## config.mk

```make
export PLATFORM = ihp-sg13g2
export DESIGN_NAME = snax_shell_csr_launcher_flat
export DESIGN_NICKNAME = d
export VERILOG_FILES = /design/src/rtl/snax_shell_csr_launcher_pkg.sv /design/src/rtl/snax_shell_csr_launcher_if.sv /design/src/rtl/snax_shell_csr_launcher_perf_counter.sv /design/src/rtl/snax_shell_csr_launcher.sv /design/src/flat_wrapper.sv
export SDC_FILE = /design/constraint.sdc
export NUM_CORES = 1
export LEC_CHECK = 0
export ABC_AREA = 1
export BUFFER_PORTS_ARGS = -buffer_cell sg13g2_buf_1
export CAP_MARGIN = 10
export CORE_AREA = 35 35 211 214
export DETAILED_ROUTE_END_ITERATION = 16
export DIE_AREA = 0 0 246 249
export PLACE_DENSITY = 0.65
export SLEW_MARGIN = 10
export SYNTH_ARGS = -nofsm -noshare
export SYNTH_HDL_FRONTEND = slang
export SYNTH_HIERARCHICAL = 1
export SYNTH_SLANG_ARGS = --single-unit
```

## constraint.sdc

```tcl
create_clock -name clk_i -period 2.7 [get_ports clk_i]
set_input_delay 0.135 -clock clk_i [delete_from_list [all_inputs] [get_ports clk_i]]
set_output_delay 0.135 -clock clk_i [all_outputs]
set_load 0.01 [all_outputs]
```

## src/rtl/snax_shell_csr_launcher_pkg.sv

```systemverilog
// snax_shell_pkg: shared types and constants for SNAX shell launch logic
package snax_shell_pkg;
  typedef enum logic {IDLE, BUSY} launch_state_e;
  localparam int RoPerfIdx   = 0;
  localparam int RoBusyIdx   = 1;
  localparam int RoLaunchIdx = 2;
  localparam int MaxNumCtrl  = 8;
endpackage

```

## src/rtl/snax_shell_csr_launcher_if.sv

```systemverilog
// snax_shell_csr_launcher_if: per-sub-controller config handshake bundle
interface snax_shell_csr_launcher_if #(
  parameter int NumCtrl  = 2,
  parameter int CfgWidth = 320
);
  logic [NumCtrl-1:0]  valid;
  logic [NumCtrl-1:0]  ready;
  logic [NumCtrl-1:0]  busy;
  logic [CfgWidth-1:0] cfg;
  modport master (output valid, cfg, input ready, busy);
  modport slave  (input valid, cfg, output ready, busy);
endinterface

```

## src/rtl/snax_shell_csr_launcher_perf_counter.sv

```systemverilog
// snax_shell_perf_counter: saturating counter with synchronous clear and enable
module snax_shell_perf_counter #(
  parameter int Width = 32
) (
  input  logic             clk_i,
  input  logic             rst_ni,
  input  logic             clr_i,
  input  logic             en_i,
  output logic [Width-1:0] cnt_o
);
  logic [Width-1:0] cnt_q, cnt_d;
  assign cnt_d = clr_i ? '0 : (en_i && !(&cnt_q)) ? cnt_q + 1'b1 : cnt_q;
  always_ff @(posedge clk_i or negedge rst_ni)
    if (!rst_ni) cnt_q <= '0;
    else cnt_q <= cnt_d;
  assign cnt_o = cnt_q;
endmodule

```

## src/rtl/snax_shell_csr_launcher.sv

```systemverilog
// snax_shell_csr_launcher: per-controller CSR launch join with busy tracking and perf counter.
// Define SNAX_SHELL_LAUNCH_CNT_EN to expose an accepted-launch counter on RO CSR 2.
module snax_shell_csr_launcher
  import snax_shell_pkg::*;
#(
  parameter int NumCtrl      = 2,
  parameter int RegRWCount   = 10,
  parameter int RegROCount   = 2,
  parameter int RegDataWidth = 32,
  parameter int EnableIdx    = RegRWCount - 1,
  parameter int CounterWidth = 32
) (
  input  logic                               clk_i,
  input  logic                               rst_ni,
  input  logic [RegRWCount*RegDataWidth-1:0] csr_reg_set_i,
  input  logic                               csr_reg_set_valid_i,
  output logic                               csr_reg_set_ready_o,
  output logic [RegROCount*RegDataWidth-1:0] csr_reg_ro_set_o,
  snax_shell_csr_launcher_if.master          ctrl
);
  logic [NumCtrl-1:0] en, done_q, done_d, fire;
  logic accept, grace_q, busy;
  launch_state_e state_q;
  logic [CounterWidth-1:0] perf;
  logic [RegDataWidth-1:0] launch_cnt;
  assign en = csr_reg_set_i[EnableIdx*RegDataWidth +: NumCtrl];
  assign ctrl.valid = {NumCtrl{csr_reg_set_valid_i}} & en & ~done_q;
  assign ctrl.cfg = csr_reg_set_i;
  assign fire = ctrl.valid & ctrl.ready;
  assign csr_reg_set_ready_o = csr_reg_set_valid_i & (&(~en | done_q | fire));
  assign accept = csr_reg_set_ready_o;
  assign done_d = accept ? '0 : done_q | fire;
  assign busy = (state_q == BUSY) | (|ctrl.busy);
  // grace_q blocks the BUSY exit in the cycle right after acceptance
  always_ff @(posedge clk_i or negedge rst_ni)
    if (!rst_ni) begin
      state_q <= IDLE;
      grace_q <= 1'b0;
      done_q  <= '0;
    end else begin
      done_q  <= done_d;
      grace_q <= accept;
      if (accept) state_q <= BUSY;
      else if (state_q == BUSY && !grace_q && !(|ctrl.busy) && !csr_reg_set_valid_i) state_q <= IDLE;
    end
  snax_shell_perf_counter #(.Width(CounterWidth)) i_perf (
    .clk_i  (clk_i),
    .rst_ni (rst_ni),
    .clr_i  (accept),
    .en_i   (state_q == BUSY),
    .cnt_o  (perf)
  );
`ifdef SNAX_SHELL_LAUNCH_CNT_EN
  logic [RegDataWidth-1:0] launch_cnt_q;
  always_ff @(posedge clk_i or negedge rst_ni)
    if (!rst_ni) launch_cnt_q <= '0;
    else if (accept) launch_cnt_q <= launch_cnt_q + 1'b1;
  assign launch_cnt = launch_cnt_q;
`else
  assign launch_cnt = '0;
`endif
  for (genvar r = 0; r < RegROCount; r++) begin : g_ro
    assign csr_reg_ro_set_o[r*RegDataWidth +: RegDataWidth] =
      r == RoPerfIdx   ? RegDataWidth'(perf) :
      r == RoBusyIdx   ? RegDataWidth'(busy) :
      r == RoLaunchIdx ? launch_cnt : '0;
  end
endmodule

```

## src/flat_wrapper.sv

```systemverilog
// flat-port wrapper written by rule: the top's interface ports become plain ports
module snax_shell_csr_launcher_flat import snax_shell_pkg::*;
#(
  parameter int NumCtrl      = 2,
  parameter int RegRWCount   = 10,
  parameter int RegROCount   = 2,
  parameter int RegDataWidth = 32,
  parameter int EnableIdx    = RegRWCount - 1,
  parameter int CounterWidth = 32
)
  (clk_i, rst_ni, csr_reg_set_i, csr_reg_set_valid_i, csr_reg_set_ready_o, csr_reg_ro_set_o, ctrl_valid, ctrl_cfg, ctrl_ready, ctrl_busy);
  snax_shell_csr_launcher_if #(.NumCtrl(NumCtrl), .CfgWidth((10)*(32))) ctrl_i ();
  input  logic clk_i;
  input  logic rst_ni;
  input  logic [RegRWCount*RegDataWidth-1:0] csr_reg_set_i;
  input  logic csr_reg_set_valid_i;
  output logic csr_reg_set_ready_o;
  output logic [RegROCount*RegDataWidth-1:0] csr_reg_ro_set_o;
  output wire logic [$bits(ctrl_i.valid)-1:0] ctrl_valid;
  output wire logic [$bits(ctrl_i.cfg)-1:0] ctrl_cfg;
  input wire logic [$bits(ctrl_i.ready)-1:0] ctrl_ready;
  input wire logic [$bits(ctrl_i.busy)-1:0] ctrl_busy;
  assign ctrl_valid = ctrl_i.valid;
  assign ctrl_cfg = ctrl_i.cfg;
  assign ctrl_i.ready = ctrl_ready;
  assign ctrl_i.busy = ctrl_busy;
  snax_shell_csr_launcher #(.NumCtrl(NumCtrl), .RegRWCount(RegRWCount), .RegROCount(RegROCount), .RegDataWidth(RegDataWidth), .EnableIdx(EnableIdx), .CounterWidth(CounterWidth)) u_core (.clk_i(clk_i), .rst_ni(rst_ni), .csr_reg_set_i(csr_reg_set_i), .csr_reg_set_valid_i(csr_reg_set_valid_i), .csr_reg_set_ready_o(csr_reg_set_ready_o), .csr_reg_ro_set_o(csr_reg_ro_set_o), .ctrl(ctrl_i));
endmodule
```

Word-level counts from Yosys, hierarchy flattened. Cells that the tools add are included.

Bits in registers: 36. Bits of input ports: 327. Output and inout port bits: 387. Logic and storage cells: 33.

Add/subtract/negate cells: 1. Muxes and demuxes: 5. Bitwise gates (word level): 10. Reduce and logical (&&, ||, !) cells: 13.

Operators with widths (number): $mux W32 (2); $add A32 B1 Y32 const B (1); $reduce_and A32 Y1 (1); $and A2 B2 Y2 (3); $or A2 B2 Y2 (3); $logic_and A1 B1 Y1 (4); $logic_not A1 Y1 (4); $not A2 Y2 (2); $reduce_bool A2 Y1 (2); $mux W1 (2); $mux W2 (1); $reduce_and A2 Y1 (1); $reduce_or A2 Y1 (1); $and A1 B1 Y1 (1); $or A1 B1 Y1 (1).

Depth between registers and ports, before layout. Gate-level depths: netlist (run 1).

Word-level depth: 7. Gate-level depth with buffers: 19. Depth with buffers taken out: 18.

Modules after synthesis. The synthesis (run 1) kept the hierarchy.

Modules (own cells, without submodules): snax_shell_perf_counter (instances 1, cells an instance 263, area an instance 3429.2 um2, seq. area each 1567.6 um2); snax_shell_csr_launcher (instances 1, cells an instance 382, area an instance 2981.1 um2, seq. area each 196.0 um2).

Worst setup path after synthesis (run 1). Ideal clock, no wire load.

Kind: register to register. Start point: register u_core.i_perf.cnt_q[0], in the netlist u_core/i_perf/cnt_o[0]. End point: register u_core.i_perf.cnt_q[11], in the netlist u_core/i_perf/cnt_o[11]. Setup time: 0.119 ns. Arrival: 2.325 ns. Data required time: 2.581 ns. Setup slack: 0.256 ns. Stages on the path, launching flop included: 20. Path buffers: 2. Period minus slack after synthesis: 2.444 ns. Path through: dfrbpq_1 > nand2_2 > nor3_2 > nand4_1 > nor3_2 > nand4_1 > nor3_2 > nand4_1 > nor3_2 > nand4_1 > nor3_2 > nand3_1 > nor3_2 > nand3_1 > nand2_2 > nand2_1 > buf_4 > buf_4 > nand2_1 > nand2_1.

Longest elaborated chain between the ends: 4. Elaborated cells between the ends (all ways): 7. Those cells by class: 1 x add/sub; 2 x mux; 4 x reduce/logical.

Ends and longest elaborated chain: from (decl) (line snax_shell_csr_launcher_perf_counter.sv:11) `logic [Width-1:0] cnt_q, cnt_d;`; from (signal assigned) (line snax_shell_csr_launcher_perf_counter.sv:15) `else cnt_q <= cnt_d;`; branches (longest 4 deep; another with $add A32 B1 Y32).

Parallel ways; which one is timed is not known. The select of a mux whose other input is x is not followed. A chain may end at the register's enable or synchronous reset.

Final worst setup path (run 1).
Start point: register u_core.i_perf.cnt_q[0], in the netlist u_core/i_perf/cnt_o[0]. End point: register u_core.i_perf.cnt_q[21], in the netlist u_core/i_perf/cnt_o[21].

The elaborated chain is that of the path after synthesis.

==> results of run 1 <==
-- cells by family after synthesis --
logic type,synth area share (%)
buffers and inverters,44.69
AND/OR/NAND/NOR,26.46
flip-flops,27.51
AO/OA/AOI/OAI,0.9907
XOR/XNOR,0.2264
other,0.1132
-- repair_timing --
action,4_1_cts,5_1_grt
hold endpoints to repair,0,0
setup buffers,0,5
resized for setup,0,12
endpoints found under the setup margin,0,30
-- placed cells by master, fill, tap and decap left out, drive strengths merged --
cell type,n
a21oi,3
and2,5
and3,1
antennanp,1
buf,91
dfrbpq,36
inv,39
nand2,76
nand2b,2
nand3,37
nand3b,3
nand4,6
nor2,35
nor2b,5
nor3,30
o21ai,4
tielo,31
xor2,1
-- routing by layer --
metal | vias to the layer above | GRT usage, % | wire length, µm
Metal5 | - | 0.5570 | 708
Metal2 | 1280 | 6.925 | 7930
Metal1 | 1160 | - | -
Metal3 | 227 | 7.537 | 9953
Metal4 | 18 | 1.773 | 1785
-- worst max-delay path, cell delays in order (launching register included) --
cell and delay [ns]:
dfrbpq_2 0.21, nand2_2 0.07, nor3_2 0.12, nand4_1 0.17, nor3_2 0.14, nand4_1 0.17, nor3_2 0.11, nand4_1 0.16
nor3_2 0.14, nand4_1 0.17, nor3_2 0.11, nand3_1 0.12, nor3_2 0.10, nand3_1 0.14, nand2_2 0.06, buf_2 0.12
buf_2 0.13, nand3_1 0.08, nand2_1 0.04
-- cell type report --
class,count,share of cell area (%)
Multi-Input combinational cell,208,36.84
Clock buffer,9,4.399
Timing Repair Buffer,82,12.74
Sequential cell,36,36.62
Inverter,35,4.173
Clock inverter,4,0.4511
Antenna cell,1,0.1128
Tie cell,31,4.662
-- worst max-delay path by stage --
stage	depth (start not counted)	slack [ns]	start	endpoint
after floorplan	19	0.26	u_core/i_perf/cnt_o[0]	u_core/i_perf/cnt_o[11]
after global placement	18	0.17	u_core/i_perf/cnt_o[0]	u_core/i_perf/cnt_o[7]
after detailed placement	18	0.08	u_core/i_perf/cnt_o[0]	u_core/i_perf/cnt_o[0]
after CTS	18	0.05	u_core/i_perf/cnt_o[0]	u_core/i_perf/cnt_o[5]
after global routing	18	-0.03	u_core/i_perf/cnt_o[1]	u_core/i_perf/cnt_o[4]
final	18	0.24	u_core/i_perf/cnt_o[0]	u_core/i_perf/cnt_o[21]
-- flip-flops by register name (all words and copies together), names as in the netlist --
| register | cells |
|---|---|
| u_core/state_q | 1 |
| u_core/grace_q | 1 |
| u_core/done_q | 2 |
| u_core/i_perf/cnt_o | 32 |
-- report_power, final --
part	internal, mW	switching [mW]	total (mW)
Sequential	0.760	0.0192	0.779
Clock	0.249	0.152	0.402
Combinational	0.0465	0.0999	0.146
-- through the flow --
stage	setup slack [ns]	total power [mW]
floorplan	0.2559	1.026
global placement	0.1743	0.9248
detailed placement	0.07518	0.9260
CTS	0.05070	1.327
global route	-0.02902	1.385
finish	0.2372	1.327
==> flow_summary.toml, run 1 <==
[global_routing]
grt_first_pass_wirelength_um = 26190
grt_max_degree = 9
grt.total_usage_pct = 4.192
grt-ovfl-total = 0
antenna_found_initial = 1
grt_pass1_vias = 2876

[timing]
period_minus_slack_ns = 2.463
setup_tns_ns = 0
slew_violations = 0
max_freq_mhz = 406.0
slew_headroom_pct = 91.01
finalClockSkew_ns = 0.004146
rsz0062_at_grt = "yes"
post-route-period-util_pct = 91.22
worst_pin_slew_ns = 0.2254
drv_fanout = 0
worst_hold_slack_ns = 0.1609
finalSetupViolCount = 0
hold_viol = 0

[critical_path]
critPathMaxFanout = 8
ff2ff_setup_slack_ns = 0.24
crit_arrival_ns = 2.52
reg2reg_to = "u_core/i_perf/cnt_o[21]"
critPathKind = "flip-flop to flip-flop"
startpoint_type = "flip-flop"
reg2reg_depth = 18
crit_required_ns = 2.75
cp-end-kind = "flip-flop"
r2r_start = "u_core/i_perf/cnt_o[0]"

[power]
p_leak_nw = 1604
ir_worst_vdd_v = 0.002071
p_per_area_mw_per_mm2 = 275.0

[final_layout]
regArea_mm2 = 0.001767
fin_util_pct = 15.80
fin_nets = 730
fillers = 2307
fin_area_mm2 = 0.004826
final_cells = 406
multi_input_area_mm2 = 0.001778
area_growth_syn_to_layout_pct = -24.71
layout-drive-gt1-share_pct = 7.901

[floorplan]
taps = 0
core.rowCount = 46
io_pins = 714
die_h_um = 249
start_util_pct = 20.98
dieArea_mm2 = 0.06125
dieWidth_um = 246
core-area_mm2 = 0.03055

[synth]
yosysMostFrequentCell = "buf_1"
syn_inst = 645
ys_warn_count = 5
syn_area_mm2 = 0.006410
ys_top_cells_by_area = "buf_1, dfrbpq_1, nand2_1"
synth-main-ff-cell = "dfrbpq_1"
avgSynthCellArea_um2 = 9.938
synth_cell_types = 23
synth.largest_area_cell = "buf_1"
synth-seq-area-share_pct = 27.51
ys_ff_latch = 36
ys_top_cells_by_count = "buf_1, nand2_1, nand3_1, dfrbpq_1, nor2_1"
synth_top_cell_area_share_pct = 41.10

[clock_tree]
numCtsBuffers = 9
ctsHtreeMaxLevel = 3
clkLatencyLatePin_ns = 0.17
cts_root_buf = "buf_8"
cts.sinks = 36
cts_buffer_depth = 2
hold_buffers = 0
cts_tree = "done"
cts.clk_slew.worst_paths_ns = 0.03

[detailed_routing]
drc_errors = 0
first_pass_iters = 5
wl_per_cell_um = 50.19
first_iter_violations = 116
vias = 2685
drt_wl_total_um = 20380
viasPerCell = 6.613
ant_nets = 0

[min_path]
hold_path_end = "u_core/done_q[1]"
whs_path_depth = 3
min_path_type = "input port to flip-flop"
min_from = "ctrl_ready[1]"

[placed_design]
dpl_cell_area_mm2 = 0.004523
dp_hpwl_um = 17850
dpl.cell_count = 387
port_buffers = 46
gp_congestion = 0.5196

[run_status]
status = "complete, no violations"

[job]
drv_cap = 0
Note: power is estimated with default switching activity, not from simulation.
==> run 2: changes to the inputs <==
- CORE_AREA: 35 35 211 214 -> 25 25 217 220
- DIE_AREA: 0 0 246 249 -> 0 0 242 245
- PLACE_DENSITY: 0.65 -> 0.57
- REMOVE_ABC_BUFFERS: not set -> 1
==> run 2 against run 1 <==
  * The run now ends with setup timing unresolved
  * Clock power increased by 4%
  * Wire length rose to 5.2 times the previous value
  * Setup slack worse by 0.26 ns
==> flow_summary.toml, run 2 (synthesized netlist as in run 1, its figures left out) <==
[detailed_routing]
drt_wl_total_um = 106700
first_iter_violations = 1015
wl_per_cell_um = 258.3
ant_nets = 0
vias = 3922
viasPerCell = 9.496
drc_errors = 0
first_pass_iters = 6

[min_path]
min_from = "ctrl_ready[1]"
whs_path_depth = 3
hold_path_end = "u_core/done_q[1]"
min_path_type = "input port to flip-flop"

[timing]
max_freq_mhz = 366.9
worst_pin_slew_ns = 0.3040
post-route-period-util_pct = 100.9
period_minus_slack_ns = 2.725
setup_tns_ns = -0.2244
drv_fanout = 0
hold_viol = 0
worst_slack_ns = -0.02521
finalSetupViolCount = 23
finalClockSkew_ns = 0.001333
slew_headroom_pct = 87.88
rsz0062_at_grt = "yes"
slew_violations = 0

[final_layout]
final_cell_mix = "buf_1, nand2_1, inv_1, nand3_1, nor2_1"
area_growth_syn_to_layout_pct = -22.53
layout-drive-gt1-share_pct = 8.959
layout_commonest_cell = "buf_1"
fin_nets = 738
largest_register_ffs = 32
diodes = 0
final_cells = 413
fin_util_pct = 13.45

[floorplan]
die_h_um = 245
core.rowCount = 51
dieWidth_um = 242
io_pins = 714
core-area_mm2 = 0.03692
dieArea_mm2 = 0.05929
taps = 0
start_util_pct = 17.36

[global_routing]
grt_first_pass_wirelength_um = 112900
grt_pass1_vias = 2725
grt.total_usage_pct = 22.88
grt-ovfl-total = 0
grt_max_degree = 9
antenna_found_initial = 0

[job]
drv_cap = 0

[critical_path]
critPathMaxFanout = 6
reg2reg_to = "u_core/i_perf/cnt_o[1]"
path_buf_inv = 2
critPathKind = "flip-flop to flip-flop"
critical_path.cell_chain = "nand2_2 -> nor3_2 -> nand4_1 -> nor3_2 -> nand4_1 -> nor3_2 -> nand4_1 -> nor3_2 -> nand4_1 -> nor3_2 -> nand3_1 -> nor3_2 -> nand3_1 -> nand2_2 -> nand2_2 -> buf_4 -> buf_8 -> nand2_1 -> nand2_1"
reg2reg_depth = 19
startpoint_type = "flip-flop"
critPathTopFamily = "simple AND/OR/NAND/NOR gates"
crit_slowest_cell = "dfrbpq_2"
cp-end-kind = "flip-flop"
r2r_start = "u_core/i_perf/cnt_o[0]"
critPathMaxStageDelay_ns = 0.21
ff2ff_setup_slack_ns = -0.03
path_common_cell = "nor3_2"
crit_arrival_ns = 2.78
crit_required_ns = 2.76

[placed_design]
dpl.cell_count = 385
dp_hpwl_um = 104100
port_buffers = 46
gp_congestion = 1.150

[clock_tree]
cts_buffer_depth = 2
cts.sinks = 36
clkLatencyLatePin_ns = 0.18
numCtsBuffers = 9
cts_root_buf = "buf_8"
cts.clk_slew.worst_paths_ns = 0.03
ctsHtreeMaxLevel = 3
cts_tree = "done"

[power]
ir_worst_vdd_v = 0.02337
p_leak_nw = 2001
power_mw = 1.373
p_per_area_mw_per_mm2 = 276.5

[run_status]
status = "finished with violations"
violations = "setup timing"
==> run 2: changes by cell type in the layout (fill, tap and decap cells not counted), sizes merged <==
| cell | change |
|---|---|
| antennanp | -1 |
| buf | +8 |
==> run 2: what timing repair did <==
item                       CTS  global route
setup endpoints to repair    0            30
hold buffers                 0             0
setup buffers                0            18
resized for setup            0            24
==> run 2: cell type report <==
| cell class | instances | area (µm²) |
|---|---|---|
| fill | 2775 | 31960 |
| multi-input combinational | 208 | 1778 |
| sequential | 36 | 1769 |
| timing repair buffer | 90 | 758.4 |
| tie | 31 | 225.0 |
| clock buffer | 9 | 212.3 |
| inverter | 35 | 201.4 |
| clock inverter | 4 | 21.77 |
==> run 2: worst max path at each step <==
stage	startpoint	end	cells past startpoint
floorplan	u_core/i_perf/cnt_o[0]	u_core/i_perf/cnt_o[29]	17
CTS	u_core/i_perf/cnt_o[0]	u_core/i_perf/cnt_o[20]	18
global placement	u_core/i_perf/cnt_o[0]	u_core/i_perf/cnt_o[20]	18
global route	u_core/i_perf/cnt_o[0]	u_core/i_perf/cnt_o[7]	19
detailed placement	u_core/i_perf/cnt_o[0]	u_core/i_perf/cnt_o[19]	18
finish	u_core/i_perf/cnt_o[0]	u_core/i_perf/cnt_o[1]	19
==> run 2: worst min-delay path, cell delays in order <==
cell,delay [ns]
buf_1,0.06
nand4_1,0.05
a21oi_1,0.07
==> run 2: routing by layer <==
metal	up-vias	GRT usage (%)	wire length, µm
Metal5	-	0.5499	1470
Metal4	69	7.645	12090
Metal3	564	31.63	41390
Metal2	2116	54.72	51710
Metal1	1173	-	-
==> run 2: per-stage QoR <==
step | hold slack (ns) | area (µm²) | setup slack [ns]
3_5_place_dp | 0.2740 | 4509 | 0.06363
3_3_place_gp | 0.2740 | 4509 | 0.1656
6_report | 0.1797 | 4966 | -0.02521
4_1_cts | 0.1595 | 4743 | 0.05609
5_1_grt | 0.1682 | 4966 | -0.1093
2_1_floorplan | 0.2320 | 3964 | -0.1977
==> run 2: power breakdown <==
group / switching, mW / internal, mW
clock network: 0.166 / 0.249
logic: 0.117 / 0.0599
registers: 0.0178 / 0.761
total: 0.301 / 1.07
